File: src/rtl/cpu_pkg.sv
// Shared definitions for the fetch/decode front end: opcodes, instruction
// field positions, default PC width and the fetch state encoding.
package cpu_pkg;

    localparam int PC_W_DEF = 4;

    localparam logic [1:0] OP_MOV  = 2'b00;
    localparam logic [1:0] OP_ADD  = 2'b01;
    localparam logic [1:0] OP_SUB  = 2'b10;
    localparam logic [1:0] OP_HALT = 2'b11;

    localparam int OP_HI  = 7;
    localparam int OP_LO  = 6;
    localparam int RD_HI  = 5;
    localparam int RD_LO  = 3;
    localparam int SRC_HI = 2;
    localparam int SRC_LO = 0;

    typedef enum logic [1:0] {
        ST_IDLE   = 2'd0,
        ST_FETCH  = 2'd1,
        ST_HALTED = 2'd2
    } state_t;

endpackage

File: src/rtl/pipe_reg.sv
// Single-entry valid/ready output register with flush. A flush always wins
// over a load or a drain, so a redirected entry can never leak out.
module pipe_reg #(
    parameter int                DATA_W     = 8,
    parameter logic [DATA_W-1:0] RESET_DATA = '0
) (
    input  logic              clk,
    input  logic              rst,
    input  logic              flush,
    input  logic              load,
    input  logic [DATA_W-1:0] in_data,
    input  logic              out_ready,
    output logic              out_valid,
    output logic [DATA_W-1:0] out_data
);

    always_ff @(posedge clk) begin
        if (rst) begin
            out_valid <= 1'b0;
            out_data  <= RESET_DATA;
        end else begin
            if (flush) begin
                out_valid <= 1'b0;
            end else if (load) begin
                out_valid <= 1'b1;
            end else if (out_ready) begin
                out_valid <= 1'b0;
            end
            if (load && !flush) begin
                out_data <= in_data;
            end
        end
    end

endmodule

File: src/rtl/instr_fetch.sv
// Instruction fetch and decode: walks the PC through instruction memory,
// splits each word into op/rd/src fields and hands it out on valid/ready.
module instr_fetch
    import cpu_pkg::*;
#(
    parameter int          PC_W     = PC_W_DEF,
    parameter int unsigned RESET_PC = 0
) (
    input  logic            clk,
    input  logic            rst,
    input  logic            start,
    output logic [PC_W-1:0] pc,
    input  logic [7:0]      instr,
    input  logic            redirect_valid,
    input  logic [PC_W-1:0] redirect_pc,
    output logic            out_valid,
    input  logic            out_ready,
    output logic [1:0]      dec_op,
    output logic [2:0]      dec_rd,
    output logic [2:0]      dec_src,
    output logic [PC_W-1:0] dec_pc,
    output logic            halted
);

    localparam logic [PC_W-1:0] RST_PC = PC_W'(RESET_PC);
    localparam int              DATA_W = 2 + 3 + 3 + PC_W;

    state_t            state;
    state_t            state_next;
    logic              slot_free;
    logic              capture;
    logic              flush;
    logic              restart;
    logic [DATA_W-1:0] in_data;
    logic [DATA_W-1:0] out_data;

    assign slot_free = !out_valid || out_ready;
    assign in_data   = {instr[OP_HI:OP_LO], instr[RD_HI:RD_LO], instr[SRC_HI:SRC_LO], pc};

    always_ff @(posedge clk) begin
        if (rst) begin
            state <= ST_IDLE;
        end else begin
            state <= state_next;
        end
    end

    // A redirect suppresses the capture, so a HALT under redirect is never seen.
    always_comb begin
        state_next = state;
        unique case (state)
            ST_IDLE:   if (start) state_next = ST_FETCH;
            ST_FETCH:  if (capture && instr[OP_HI:OP_LO] == OP_HALT) state_next = ST_HALTED;
            ST_HALTED: if (restart) state_next = ST_FETCH;
            default:   state_next = ST_IDLE;
        endcase
    end

    always_comb begin
        capture = 1'b0;
        flush   = 1'b0;
        restart = 1'b0;
        halted  = 1'b0;
        unique case (state)
            ST_FETCH: begin
                flush   = redirect_valid;
                capture = !redirect_valid && slot_free;
            end
            ST_HALTED: begin
                halted  = !out_valid;
                restart = start && !out_valid;
            end
            default: ;
        endcase
    end

    always_ff @(posedge clk) begin
        if (rst) begin
            pc <= RST_PC;
        end else if (flush) begin
            pc <= redirect_pc;
        end else if (capture) begin
            pc <= pc + PC_W'(1);
        end else if (restart) begin
            pc <= RST_PC;
        end
    end

    pipe_reg #(
        .DATA_W     (DATA_W),
        .RESET_DATA ({8'b0, RST_PC})
    ) u_out (
        .clk       (clk),
        .rst       (rst),
        .flush     (flush),
        .load      (capture),
        .in_data   (in_data),
        .out_ready (out_ready),
        .out_valid (out_valid),
        .out_data  (out_data)
    );

    assign {dec_op, dec_rd, dec_src, dec_pc} = out_data;

endmodule
File: config.mk
export PLATFORM = asap7
export DESIGN_NAME = instr_fetch
export DESIGN_NICKNAME = d
export VERILOG_FILES = /design/src/rtl/cpu_pkg.sv /design/src/rtl/pipe_reg.sv /design/src/rtl/instr_fetch.sv
export SDC_FILE = /design/constraint.sdc
export NUM_CORES = 1
export LEC_CHECK = 0
export ABC_AREA = 1
export BUFFER_PORTS_ARGS = -buffer_cell BUFx3_ASAP7_75t_R
export CAP_MARGIN = 40
export CORE_MARGIN = 1
export CORE_UTILIZATION = 47
export CORNER = TC
export DETAILED_ROUTE_END_ITERATION = 7
export GPL_ROUTABILITY_DRIVEN = 0
export GPL_TIMING_DRIVEN = 0
export PLACE_DENSITY_LB_ADDON = 0.25
export SLEW_MARGIN = 10
export SYNTH_ARGS = -nofsm -noshare
export SYNTH_HDL_FRONTEND = slang
export SYNTH_SLANG_ARGS = --single-unit
File: constraint.sdc
# times in ps, capacitances in fF
create_clock -name clk -period 220 [get_ports clk]
set_clock_uncertainty 10 [all_clocks]
set_input_delay 11 -clock clk [delete_from_list [all_inputs] [get_ports clk]]
set_output_delay 11 -clock clk [all_outputs]
set_load 5 [all_outputs]
==> flow_summary.rst, run 1 <==
.. list-table::
   :header-rows: 1

   * - Metric
     - Value
   * - Outcome
     - completed
   * - Number of max-capacitance violations reported
     - 0
   * - Post-synthesis instance area
     - 15.5 um^2
   * - Via count of the first global-routing pass
     - 1,301
   * - Max Clk Rate
     - 4.59 GHz
   * - Y dimension of the die
     - 7.74 um
   * - Leakage power summed over all cells
     - 21.5 nW
   * - Count of synthesis-stage warnings from yosys
     - 1
   * - Share of the clock period used by the worst path after layout
     - 99.0%
   * - Cell with the largest stage delay on the worst path
     - DFFHQNx1_ASAP7_75t_R
   * - Number of sinks driven by the clock tree
     - 19
   * - Transition time at the pin with the least slew margin
     - 69.1 ps
   * - Number of antenna diodes
     - 0
   * - Global Route Usage Sum
     - 6.66%
   * - Clock transition at the registers of the reported paths
     - 35 ps
   * - Clock tree from TritonCTS
     - built
   * - Die W
     - 7.74 um
   * - Die footprint
     - 59.9 um^2
   * - Layout cell share with drive strength beyond 1
     - 47.4%
   * - Maximum VDD drop
     - 6930 uV
   * - Setup repair after global routing missed its margin
     - yes
   * - First-pass detailed-route iteration total
     - 2
   * - Synth-to-Final Area Change
     - 45.8%
   * - Most frequent cells in the layout
     - BUFx3_ASAP7_75t_R (38), BUFx2_ASAP7_75t_R (36), INVx1_ASAP7_75t_R (27)
   * - Combinational share of power
     - 31.6%
   * - Setup violators final
     - 0
   * - Synth unique cells
     - 25
   * - PostCTS Resize Cnt
     - 0
   * - Final-layout setup total negative slack
     - 0 ps
   * - Overflow after GRT
     - 0
   * - Worst setup startpoint
     - state[1]$_SDFFE_PP0P_
   * - Net Count, Synth
     - 137
   * - CTS H-tree depth
     - 1
   * - Initial core utilization
     - 50.6%
   * - Main synth FF type
     - DFFHQNx1_ASAP7_75t_R
   * - Global-route wire length before repair
     - 514 um
   * - Detailed placer's ending HPWL
     - 218 um
   * - Detailed Route WL
     - 297 um
   * - Data arrival time of the critical path
     - 246 ps
   * - Worst min-delay path startpoint
     - instr[5]
   * - Slowest Stage Delay on Critical Path
     - 70 ps
   * - Hold violation total from the final report
     - 0
   * - First-iteration detailed-routing DRC count
     - 10
   * - Clk root buf
     - BUFx2_ASAP7_75t_R
   * - Detailed-route via count
     - 1,209
   * - Reg2Reg Setup Slack
     - 2 ps
   * - Hold Path Depth
     - 5
   * - Switch share
     - 30.5%
   * - Hold Crit Endpoint
     - u_out.out_data[9]$_SDFFE_PP0P_
   * - Startpoint class of the critical path
     - flip-flop
   * - Largest net degree at the start of global routing
     - 12
   * - Relative slew margins
     - 78.4%
   * - Portion of total power attributed to the clock network
     - 24.9%
   * - Required @ worst endpoint
     - 248 ps
   * - Worst reg2reg path endpoint
     - state[0]$_SDFFE_PP0P_
   * - Leading cell type in the layout, fill and taps excluded
     - BUFx3_ASAP7_75t_R
   * - Area of the core region
     - 30.6 um^2
   * - Routed WL per cell
     - 1.28 um
   * - Worst Setup End Kind
     - flip-flop
   * - Hold Path Class
     - input port to flip-flop
   * - Number of DRC violations after detailed routing
     - 0
   * - Total number of nets in the final design
     - 210
   * - Mean area per synthesized cell
     - 0.129 um^2
   * - Average vias per placed instance
     - 5.21
   * - Input/output buffers
     - 32
   * - Worst skew pair latency
     - 45 ps
   * - CTS buffer count
     - 3
   * - Placement Rows
     - 20
   * - Power density over the cells
     - 11,600 nW/um^2
   * - Net switching power
     - 0.0000800 W
   * - Largest driver fanout on the critical path
     - 7
   * - Number of instances in the synthesized netlist
     - 120
   * - Beginning of the worst register-to-register path
     - state[1]$_SDFFE_PP0P_
   * - Sequential group share of total power
     - 43.4%
   * - Final antenna-violating net count
     - 0
   * - Total power
     - 0.000262 W
   * - Share of flip-flops with an asynchronous set or reset
     - 0%
   * - Final min period
     - 218 ps
   * - Final Slew Violations
     - 0
   * - Sequential element share of the synthesized area
     - 35.8%
   * - Series of cell instances along the critical path
     - INVx3 -> NOR2x2 -> BUFx3 -> INVx1 -> AO31x2 -> AOI21x1 -> BUFx2
   * - Seq cells post-synth
     - 19
   * - R2R cell count
     - 7
   * - Boundary pin count
     - 35
   * - Category of the most critical setup path
     - flip-flop to flip-flop
   * - Maximum count of clock buffers along a single path
     - 2
   * - Internal Pwr Total
     - 0.000182 W
[synthesized netlist by cell type (2+ instances only)]
master / number / share of area, %
AOI21x1_ASAP7_75t_R: 22 / 17
NAND3x1_ASAP7_75t_R: 5 / 5.2
XOR2x2_ASAP7_75t_R: 2 / 2.1
INVx2_ASAP7_75t_R: 2 / 0.75
NOR2x1_ASAP7_75t_R: 2 / 1.1
AND3x1_ASAP7_75t_R: 5 / 2.8
NOR2x2_ASAP7_75t_R: 2 / 1.9
BUFx12f_ASAP7_75t_R: 2 / 3.4
BUFx2_ASAP7_75t_R: 2 / 0.94
NAND2x1_ASAP7_75t_R: 5 / 2.8
DFFHQNx1_ASAP7_75t_R: 19 / 36
OAI21x1_ASAP7_75t_R: 13 / 9.8
INVx1_ASAP7_75t_R: 27 / 7.6
[power groups by stage]
stage	Combinational [W]	Clock, W	Sequential [W]
6_report	0.0000830	0.0000654	0.000114
5_1_grt	0.0000865	0.0000690	0.000114
4_1_cts	0.0000804	0.0000661	0.000114
3_5_place_dp	0.0000697	0	0.000119
3_3_place_gp	0.0000689	0	0.000119
2_1_floorplan	0.0000514	0	0.000119
[registers in the layout, indices dropped and copies added (netlist names)]
name,flops
u_out.out_valid,1
u_out.out_data,12
state,2
pc,4
[stage by stage]
step	instance area [um^2]	setup slack [ps]	util, %	hold WS, ps	instances
floorplan	15.5	1.09	-	5.72	120
global placement	19.4	-7.10	63.5	22.1	192
detailed placement	19.4	-10.4	63.5	22.2	192
CTS	22.2	1.80	72.4	0.0451	227
global route	22.6	-3.89	73.7	0.702	232
finish	22.6	2.21	73.7	0.0418	232
[cell type report]
cell class	instances	area, um^2
Clock buffer	4	0.423
Fill cell	154	8.05
Tap cell	40	1.17
Timing Repair Buffer	68	5.50
Sequential cell	19	5.54
Multi-Input combinational cell	64	7.55
Buffer	7	1.02
Inverter	30	1.37
[worst max-delay path, delay by kind of cell, from the launching register on]
family | cells | cell delay, ps
and+or+nand+nor | 1 | 15
buffers and inverters | 4 | 79
AOI/OAI and AO/OA | 2 | 35
DFF | 1 | 70
[worst max-delay path by stage]
stage                                                end  slack, ps  cells after the start
after global routing               state[0]$_SDFFE_PP0P_         -4                      7
after global placement    u_out.out_data[7]$_SDFFE_PP0P_         -7                      6
final                              state[0]$_SDFFE_PP0P_          2                      7
after floorplan           u_out.out_data[1]$_SDFFE_PP0P_          1                      6
after detailed placement  u_out.out_data[5]$_SDFFE_PP0P_        -10                      6
after CTS                 u_out.out_data[5]$_SDFFE_PP0P_          2                      6
[timing repair]
item,CTS,global route
setup endpoints to repair,10,12
hold endpoints to repair,16,2
hold buffers,29,2
setup buffers,2,3
[layer usage]
layer / GRT usage (%) / wire length [um] / vias to the layer above
M1: - / - / 518
M2: 11.7 / 97 / 614
M3: 14.8 / 160 / 51
M4: 2.73 / 19 / 26
M5: 3.08 / 19 / 0
M6: 0 / 0 / 0
M7: 0 / 0 / -
[cells by family after synthesis]
logic type / share of synthesized area [%]
compound gates: 30.2
xor+xnor: 2.07
buf+inv: 15.4
flops: 35.8
simple gates: 16.5
Power figures use the tool's default switching activity.
==> run 2, diff against run 1 <==
--- a/config.mk
+++ b/config.mk
@@ -5,11 +5,10 @@
 export SDC_FILE = /design/constraint.sdc
 export NUM_CORES = 1
 export LEC_CHECK = 0
-export ABC_AREA = 1
 export BUFFER_PORTS_ARGS = -buffer_cell BUFx3_ASAP7_75t_R
 export CAP_MARGIN = 40
 export CORE_MARGIN = 1
-export CORE_UTILIZATION = 47
+export CORE_UTILIZATION = 45
 export CORNER = TC
 export DETAILED_ROUTE_END_ITERATION = 7
 export GPL_ROUTABILITY_DRIVEN = 0
@@ -19,3 +18,4 @@
 export SYNTH_ARGS = -nofsm -noshare
 export SYNTH_HDL_FRONTEND = slang
 export SYNTH_SLANG_ARGS = --single-unit
+export TNS_END_PERCENT = 5
==> flow_summary.rst, run 2 <==
.. list-table::
   :header-rows: 1

   * - Metric
     - Value
   * - Outcome
     - finished with violations (was completed)
   * - Violations in the final reports
     - setup timing
   * - Power density over the cells
     - 12,300 nW/um^2 (was 11,600 nW/um^2)
   * - Setup violators final
     - 17 (was 0)
   * - Most frequent cells in the layout
     - BUFx3_ASAP7_75t_R (38), INVx1_ASAP7_75t_R (20), DFFHQNx1_ASAP7_75t_R (18) (was BUFx3_ASAP7_75t_R (38), BUFx2_ASAP7_75t_R (36), INVx1_ASAP7_75t_R (27))
   * - Total number of nets in the final design
     - 175 (was 210)
   * - Detailed-route via count
     - 1,103 (was 1,209)
   * - Reg2Reg Setup Slack
     - -19 ps (was 2 ps)
   * - Biggest registers after layout
     - u_out.out_data (12), pc (4), state (2) (unchanged)
   * - Boundary pin count
     - 35 (unchanged)
   * - R2R cell count
     - 6 (was 7)
   * - Count of synthesis-stage warnings from yosys
     - 1 (unchanged)
   * - Global-route wire length before repair
     - 442 um (was 514 um)
   * - Sequential group share of total power
     - 49.7% (was 43.4%)
   * - Hold Path Class
     - input port to flip-flop (unchanged)
   * - Layout cell share with drive strength beyond 1
     - 63.7% (was 47.4%)
   * - Detailed placer's ending HPWL
     - 194 um (was 218 um)
   * - Worst Setup End Kind
     - flip-flop (unchanged)
   * - Largest driver fanout on the critical path
     - 5 (was 7)
   * - Data arrival time of the critical path
     - 265 ps (was 246 ps)
   * - Post-synthesis instance area
     - 13.1 um^2 (was 15.5 um^2)
   * - Relative slew margins
     - 81.7% (was 78.4%)
   * - Maximum count of clock buffers along a single path
     - 2 (unchanged)
   * - Final-layout setup total negative slack
     - -239 ps (was 0 ps)
   * - First-pass detailed-route iteration total
     - 3 (was 2)
   * - Category of the most critical setup path
     - flip-flop to flip-flop (unchanged)
   * - Overflow after GRT
     - 0 (unchanged)
   * - Max Clk Rate
     - 4.18 GHz (was 4.59 GHz)
   * - Die footprint
     - 54.7 um^2 (was 59.9 um^2)
   * - Main synth FF type
     - DFFHQNx1_ASAP7_75t_R (unchanged)
   * - Share of flip-flops with an asynchronous set or reset
     - 0% (unchanged)
   * - Sequential element share of the synthesized area
     - 42.3% (was 35.8%)
   * - Register name with the most flops
     - u_out.out_data (unchanged)
   * - Number of instances in the synthesized netlist
     - 104 (was 120)
   * - Maximum VDD drop
     - 6160 uV (was 6930 uV)
   * - Final min period
     - 239 ps (was 218 ps)
   * - CTS H-tree depth
     - 1 (unchanged)
   * - Leakage power summed over all cells
     - 19.8 nW (was 21.5 nW)
   * - Setup repair after global routing missed its margin
     - yes (unchanged)
   * - Number of sinks driven by the clock tree
     - 19 (unchanged)
   * - Share of the clock period used by the worst path after layout
     - 109% (was 99.0%)
   * - Clock transition at the registers of the reported paths
     - 33 ps (was 35 ps)
   * - Detailed Route WL
     - 265 um (was 297 um)
   * - Area of the core region
     - 27.4 um^2 (was 30.6 um^2)
   * - Input/output buffers
     - 34 (was 32)
   * - Hold violation total from the final report
     - 0 (unchanged)
   * - Leading cell type in the layout, fill and taps excluded
     - BUFx3_ASAP7_75t_R (unchanged)
   * - Initial core utilization
     - 47.8% (was 50.6%)
   * - Number of max-capacitance violations reported
     - 0 (unchanged)
   * - Die W
     - 7.40 um (was 7.74 um)
   * - Startpoint class of the critical path
     - flip-flop (unchanged)
   * - Internal Pwr Total
     - 0.000165 W (was 0.000182 W)
   * - Largest net degree at the start of global routing
     - 11 (was 12)
   * - Synth unique cells
     - 23 (was 25)
   * - Global Route Usage Sum
     - 6.46% (was 6.66%)
   * - Post-synthesis cell type with the largest combined area
     - DFFHQNx1_ASAP7_75t_R (unchanged)
   * - Via count of the first global-routing pass
     - 1,066 (was 1,301)
   * - Seq cells post-synth
     - 19 (unchanged)
   * - Net switching power
     - 0.0000676 W (was 0.0000800 W)
   * - Worst setup slack after layout
     - -19.4 ps (was 2.21 ps)
   * - Placement Rows
     - 19 (was 20)
   * - Area of all placed cells without fillers
     - 18.9 um^2 (was 22.6 um^2)
   * - Y dimension of the die
     - 7.40 um (was 7.74 um)
   * - Final antenna-violating net count
     - 0 (unchanged)
   * - Hold Path Depth
     - 4 (was 5)
   * - Most common cell in the netlist
     - INVx1_ASAP7_75t_R (unchanged)
   * - Final Slew Violations
     - 0 (unchanged)
   * - Worst skew pair latency
     - 45 ps (about the same)
   * - Number of antenna diodes
     - 0 (unchanged)
   * - Number of DRC violations after detailed routing
     - 0 (unchanged)
   * - Portion of total power attributed to the clock network
     - 21.5% (was 24.9%)
   * - Switch share
     - 29.0% (was 30.5%)
   * - Flip-flop count of the largest register after layout
     - 12 (unchanged)
   * - Mean area per synthesized cell
     - 0.126 um^2 (was 0.129 um^2)
   * - Clk root buf
     - BUFx2_ASAP7_75t_R (unchanged)
   * - Area contributors post-synth
     - DFFHQNx1_ASAP7_75t_R (42%), OA211x2_ASAP7_75t_R (13%), INVx1_ASAP7_75t_R (7.3%) (was DFFHQNx1_ASAP7_75t_R (36%), AOI21x1_ASAP7_75t_R (17%), OAI21x1_ASAP7_75t_R (9.8%))
   * - Transition time at the pin with the least slew margin
     - 58.6 ps (was 69.1 ps)
   * - Required @ worst endpoint
     - 245 ps (was 248 ps)
   * - Routed WL per cell
     - 1.36 um (was 1.28 um)
   * - Synth-to-Final Area Change
     - 44.5% (was 45.8%)
   * - Top cell type's share of synthesized area
     - 42.3% (was 35.8%)
   * - Top cell types by occurrence after synthesis
     - INVx1_ASAP7_75t_R (22), DFFHQNx1_ASAP7_75t_R (19), OA211x2_ASAP7_75t_R (15) (was INVx1_ASAP7_75t_R (27), AOI21x1_ASAP7_75t_R (22), DFFHQNx1_ASAP7_75t_R (19))
   * - CTS buffer count
     - 3 (unchanged)
   * - Net Count, Synth
     - 121 (was 137)
   * - Average vias per placed instance
     - 5.66 (was 5.21)
   * - Combinational share of power
     - 28.8% (was 31.6%)
   * - First-iteration detailed-routing DRC count
     - 8 (was 10)
   * - Clock tree from TritonCTS
     - built (unchanged)
   * - Dpl cell area
     - 17.3 um^2 (was 19.4 um^2)
[run 2: kinds of logic after synthesis]
kind of cell / Yosys count / share of synthesized area [%]
xor+xnor: 1 / 1.22
simple gates: 29 / 20.7
flops: 19 / 42.3
compound gates: 29 / 25.0
buf+inv: 26 / 10.8
[run 2: layer usage]
metal | wire length, um | share of wire [%] | global-route usage, %
M7 | 0 | 0 | 0
M6 | 0 | 0 | 0
M5 | 20 | 7.5 | 3.43
M4 | 27 | 10 | 2.79
M3 | 119 | 45 | 12.3
M2 | 98 | 37 | 13.4
[run 2: final timing paths]
path	startpoint	end
worst max-delay path	u_out.out_valid$_SDFFE_PP0P_	pc[2]$_SDFFE_PP0P_
worst min register to register	u_out.out_data[6]$_SDFFE_PP0P_	u_out.out_data[6]$_SDFFE_PP0P_
worst max register to register	u_out.out_valid$_SDFFE_PP0P_	pc[2]$_SDFFE_PP0P_
worst min-delay path	start	state[1]$_SDFFE_PP0P_
[run 2: layout make-up]
type / instances / area, um^2
sequential: 19 / 5.55
fill: 142 / 8.49
multi-input combinational: 59 / 6.28
timing repair buffer: 49 / 4.20
buffer: 4 / 0.510
tap: 38 / 1.11
clock buffer: 4 / 0.292
inverter: 22 / 0.991
[run 2: worst max-delay path: stages (launching register included)]
cell and delay [ps]:
DFFHQNx1_ASAP7_75t_R 59, BUFx6f_ASAP7_75t_R 23, OR2x6_ASAP7_75t_R 20, AND4x2_ASAP7_75t_R 46, BUFx3_ASAP7_75t_R 25, AO32x1_ASAP7_75t_R 24, OA21x2_ASAP7_75t_R 21
[run 2: metrics by stage]
stage / worst slack (ps) / instances / util (%) / power [W] / hold slack, ps
after floorplan: -13.6 / 104 / - / 0.000160 / -3.50
after global placement: -24.1 / 176 / 63.2 / 0.000180 / 13.1
after detailed placement: -24.1 / 176 / 63.2 / 0.000180 / 13.3
after CTS: -19.3 / 194 / 68.7 / 0.000233 / 2.86
after global routing: -25.1 / 195 / 69.1 / 0.000239 / 1.14
final: -19.4 / 195 / 69.1 / 0.000233 / 2.46
[run 2: timing repair]
item | CTS | global route
endpoints found under the hold margin | 6 | 0
resized for setup | 2 | 1
pin swaps | 9 | 5
setup buffers | 4 | 1
endpoints found under the setup margin | 18 | 19
hold buffers | 10 | 0
[run 2: power groups by stage]
stage	Combinational [W]	Sequential, W	Clock, W
2_1_floorplan	0.0000410	0.000119	0
3_3_place_gp	0.0000602	0.000120	0
3_5_place_dp	0.0000605	0.000120	0
4_1_cts	0.0000668	0.000116	0.0000507
5_1_grt	0.0000700	0.000116	0.0000530
6_report	0.0000672	0.000116	0.0000500
==> run 3, diff against run 2 <==
--- a/config.mk
+++ b/config.mk
@@ -5,15 +5,17 @@
 export SDC_FILE = /design/constraint.sdc
 export NUM_CORES = 1
 export LEC_CHECK = 0
+export ABC_AREA = 1
 export BUFFER_PORTS_ARGS = -buffer_cell BUFx3_ASAP7_75t_R
 export CAP_MARGIN = 40
 export CORE_MARGIN = 1
-export CORE_UTILIZATION = 45
+export CORE_UTILIZATION = 47
 export CORNER = TC
 export DETAILED_ROUTE_END_ITERATION = 7
 export GPL_ROUTABILITY_DRIVEN = 0
 export GPL_TIMING_DRIVEN = 0
 export PLACE_DENSITY_LB_ADDON = 0.25
+export SETUP_SLACK_MARGIN = 40.0
 export SLEW_MARGIN = 10
 export SYNTH_ARGS = -nofsm -noshare
 export SYNTH_HDL_FRONTEND = slang
==> flow_summary.rst, run 3 (same netlist as run 1, synthesis figures left out) <==
.. list-table::
   :header-rows: 1

   * - Metric
     - Value
   * - Register name with the most flops
     - u_out.out_data (unchanged)
   * - Maximum count of clock buffers along a single path
     - 2 (unchanged)
   * - Routed length on M3
     - 181 um (was 119 um)
   * - CTS buffer count
     - 3 (unchanged)
   * - Setup repair after global routing missed its margin
     - yes (unchanged)
   * - Total power
     - 0.000255 W (was 0.000233 W)
   * - Max Clk Rate
     - 4.49 GHz (was 4.18 GHz)
   * - Relative slew margins
     - 78.5% (was 81.7%)
   * - Largest driver fanout on the critical path
     - 5 (unchanged)
   * - Worst setup path endpoint
     - pc[3]$_SDFFE_PP0P_ (was pc[2]$_SDFFE_PP0P_)
   * - Required @ worst endpoint
     - 253 ps (was 245 ps)
   * - Transition time at the pin with the least slew margin
     - 68.7 ps (was 58.6 ps)
   * - Data arrival time of the critical path
     - 255 ps (was 265 ps)
   * - Input/output buffers
     - 32 (was 34)
   * - Detailed-route via count
     - 1,284 (was 1,103)
   * - CTS H-tree depth
     - 1 (unchanged)
   * - Detailed Route WL
     - 333 um (was 265 um)
   * - Final-layout setup total negative slack
     - -5.83 ps (was -239 ps)
   * - Final Slew Violations
     - 0 (unchanged)
   * - Beginning of the worst register-to-register path
     - state[1]$_SDFFE_PP0P_ (was u_out.out_valid$_SDFFE_PP0P_)
   * - Average vias per placed instance
     - 5.33 (was 5.66)
   * - Routed M2 length
     - 104 um (was 98 um)
   * - Worst min-delay path startpoint
     - instr[5] (was start)
   * - Outcome
     - finished with violations (unchanged)
   * - M4 wire len
     - 22 um (was 27 um)
   * - Setup violators final
     - 5 (was 17)
   * - Hold violation total from the final report
     - 0 (unchanged)
   * - Die footprint
     - 59.9 um^2 (was 54.7 um^2)
   * - Number of max-capacitance violations reported
     - 0 (unchanged)
   * - Number of antenna diodes
     - 0 (unchanged)
   * - Power density over the cells
     - 10,700 nW/um^2 (was 12,300 nW/um^2)
   * - DP Worst Slack
     - -8.78 ps (was -24.1 ps)
   * - Highest metal layer used by the detailed router
     - M5 (unchanged)
   * - Share of the clock period used by the worst path after layout
     - 101% (was 109%)
   * - Global-route wire length before repair
     - 511 um (was 442 um)
   * - Y dimension of the die
     - 7.74 um (was 7.40 um)
   * - Clk root buf
     - BUFx2_ASAP7_75t_R (unchanged)
   * - First-pass detailed-route iteration total
     - 2 (was 3)
   * - Maximum VDD drop
     - 6910 uV (was 6160 uV)
   * - Clock transition at the registers of the reported paths
     - 33 ps (about the same)
   * - Startpoint class of the critical path
     - flip-flop (unchanged)
   * - Hold Path Class
     - input port to flip-flop (unchanged)
   * - Post-route core utilization
     - 78.0% (was 69.1%)
   * - First-iteration detailed-routing DRC count
     - 16 (was 8)
   * - Global Route Usage Sum
     - 6.67% (was 6.46%)
   * - Area of the core region
     - 30.6 um^2 (was 27.4 um^2)
   * - Boundary pin count
     - 35 (unchanged)
   * - Routed WL per cell
     - 1.38 um (was 1.36 um)
   * - Number of sinks driven by the clock tree
     - 19 (unchanged)
   * - Via count of the first global-routing pass
     - 1,265 (was 1,066)
   * - Biggest registers after layout
     - u_out.out_data (12), pc (4), state (2) (unchanged)
   * - Overflow after GRT
     - 0 (unchanged)
   * - Violations in the final reports
     - setup timing (unchanged)
   * - Placement Rows
     - 20 (was 19)
   * - Final min period
     - 223 ps (was 239 ps)
   * - Detailed placer's ending HPWL
     - 216 um (was 194 um)
   * - Worst reg2reg path endpoint
     - pc[3]$_SDFFE_PP0P_ (was pc[2]$_SDFFE_PP0P_)
   * - Area of all placed cells without fillers
     - 23.9 um^2 (was 18.9 um^2)
   * - Total number of nets in the final design
     - 219 (was 175)
   * - Largest net degree at the start of global routing
     - 11 (unchanged)
   * - Final antenna-violating net count
     - 0 (unchanged)
   * - Number of DRC violations after detailed routing
     - 0 (unchanged)
   * - Worst skew pair latency
     - 47 ps (was 45 ps)
   * - Clock tree from TritonCTS
     - built (unchanged)
   * - R2R cell count
     - 7 (was 6)
   * - Worst Setup End Kind
     - flip-flop (unchanged)
   * - Most frequent cells in the layout
     - BUFx2_ASAP7_75t_R (39), BUFx3_ASAP7_75t_R (37), INVx1_ASAP7_75t_R (26) (was BUFx3_ASAP7_75t_R (38), INVx1_ASAP7_75t_R (20), DFFHQNx1_ASAP7_75t_R (18))
   * - Layout cell share with drive strength beyond 1
     - 50.7% (was 63.7%)
   * - Initial core utilization
     - 50.6% (was 47.8%)
   * - Worst setup startpoint
     - state[1]$_SDFFE_PP0P_ (was u_out.out_valid$_SDFFE_PP0P_)
   * - Flip-flop count of the largest register after layout
     - 12 (unchanged)
   * - Dpl cell area
     - 19.4 um^2 (was 17.3 um^2)
   * - Die W
     - 7.74 um (was 7.40 um)
   * - Leakage power summed over all cells
     - 24.2 nW (was 19.8 nW)
   * - Leading cell type in the layout, fill and taps excluded
     - BUFx2_ASAP7_75t_R (was BUFx3_ASAP7_75t_R)
   * - Synth-to-Final Area Change
     - 54.2% (was 44.5%)
   * - Worst setup slack after layout
     - -2.58 ps (was -19.4 ps)
   * - Number of filler instances in the final layout
     - 129 (was 142)
   * - Reg2Reg Setup Slack
     - -3 ps (was -19 ps)
   * - Category of the most critical setup path
     - flip-flop to flip-flop (unchanged)
run 3: repair_timing:
item / CTS / global route
endpoints found under the setup margin: 23 / 24
hold buffers: 26 / 8
pin swaps: 0 / 4
hold endpoints to repair: 16 / 8
gates resized for setup: 0 / 19
cloned: 0 / 2
setup buffers: 6 / 3
run 3: final cells by class:
type	count	area [um^2]	area share [%]
plain buffers	7	1.09	4.58
repair buffers	77	6.69	28.0
multi-input cells	64	7.67	32.1
well taps	40	1.17	4.88
inverters	30	1.43	5.98
flip-flops and latches	19	5.54	23.2
clock buffers	4	0.292	1.22
run 3: routing by layer:
metal	vias up	global-route usage [%]
M3	63	13.9
M5	0	3.79
M4	30	3.43
M6	0	0
M7	-	0
M1	536	-
M2	655	11.6
run 3: critical path, cell delays in order (launching register included):
cell and delay, ps:
DFFHQNx1_ASAP7_75t_R 68, INVx3_ASAP7_75t_R 13, NOR2x2_ASAP7_75t_R 19, BUFx3_ASAP7_75t_R 22, BUFx3_ASAP7_75t_R 16, OAI21x1_ASAP7_75t_R 23, NAND3x1_ASAP7_75t_R 29, AOI21x1_ASAP7_75t_R 15
run 3: power by group:
| group | internal (W) | leakage, nW | switching [W] |
|---|---|---|---|
| logic | 0.0000438 | 19.7 | 0.0000467 |
| clock network | 0.0000186 | 0.273 | 0.0000312 |
| registers | 0.000111 | 4.23 | 0.00000336 |
run 3: worst min-delay path by stage:
stage	slack (ps)	to	cells past startpoint
floorplan	6	u_out.out_data[11]$_SDFFE_PP0P_	2
global placement	22	state[0]$_SDFFE_PP0P_	2
detailed placement	23	state[1]$_SDFFE_PP0P_	2
CTS	0.3	u_out.out_data[5]$_SDFFE_PP0P_	5
global route	0.7	u_out.out_data[9]$_SDFFE_PP0P_	5
finish	2	u_out.out_data[9]$_SDFFE_PP0P_	5
run 3: per-stage QoR:
stage / hold slack, ps / instances
after floorplan: 5.72 / 120
after global placement: 21.9 / 192
after detailed placement: 22.5 / 192
after CTS: 0.289 / 228
after global routing: 0.747 / 241
final: 1.93 / 241
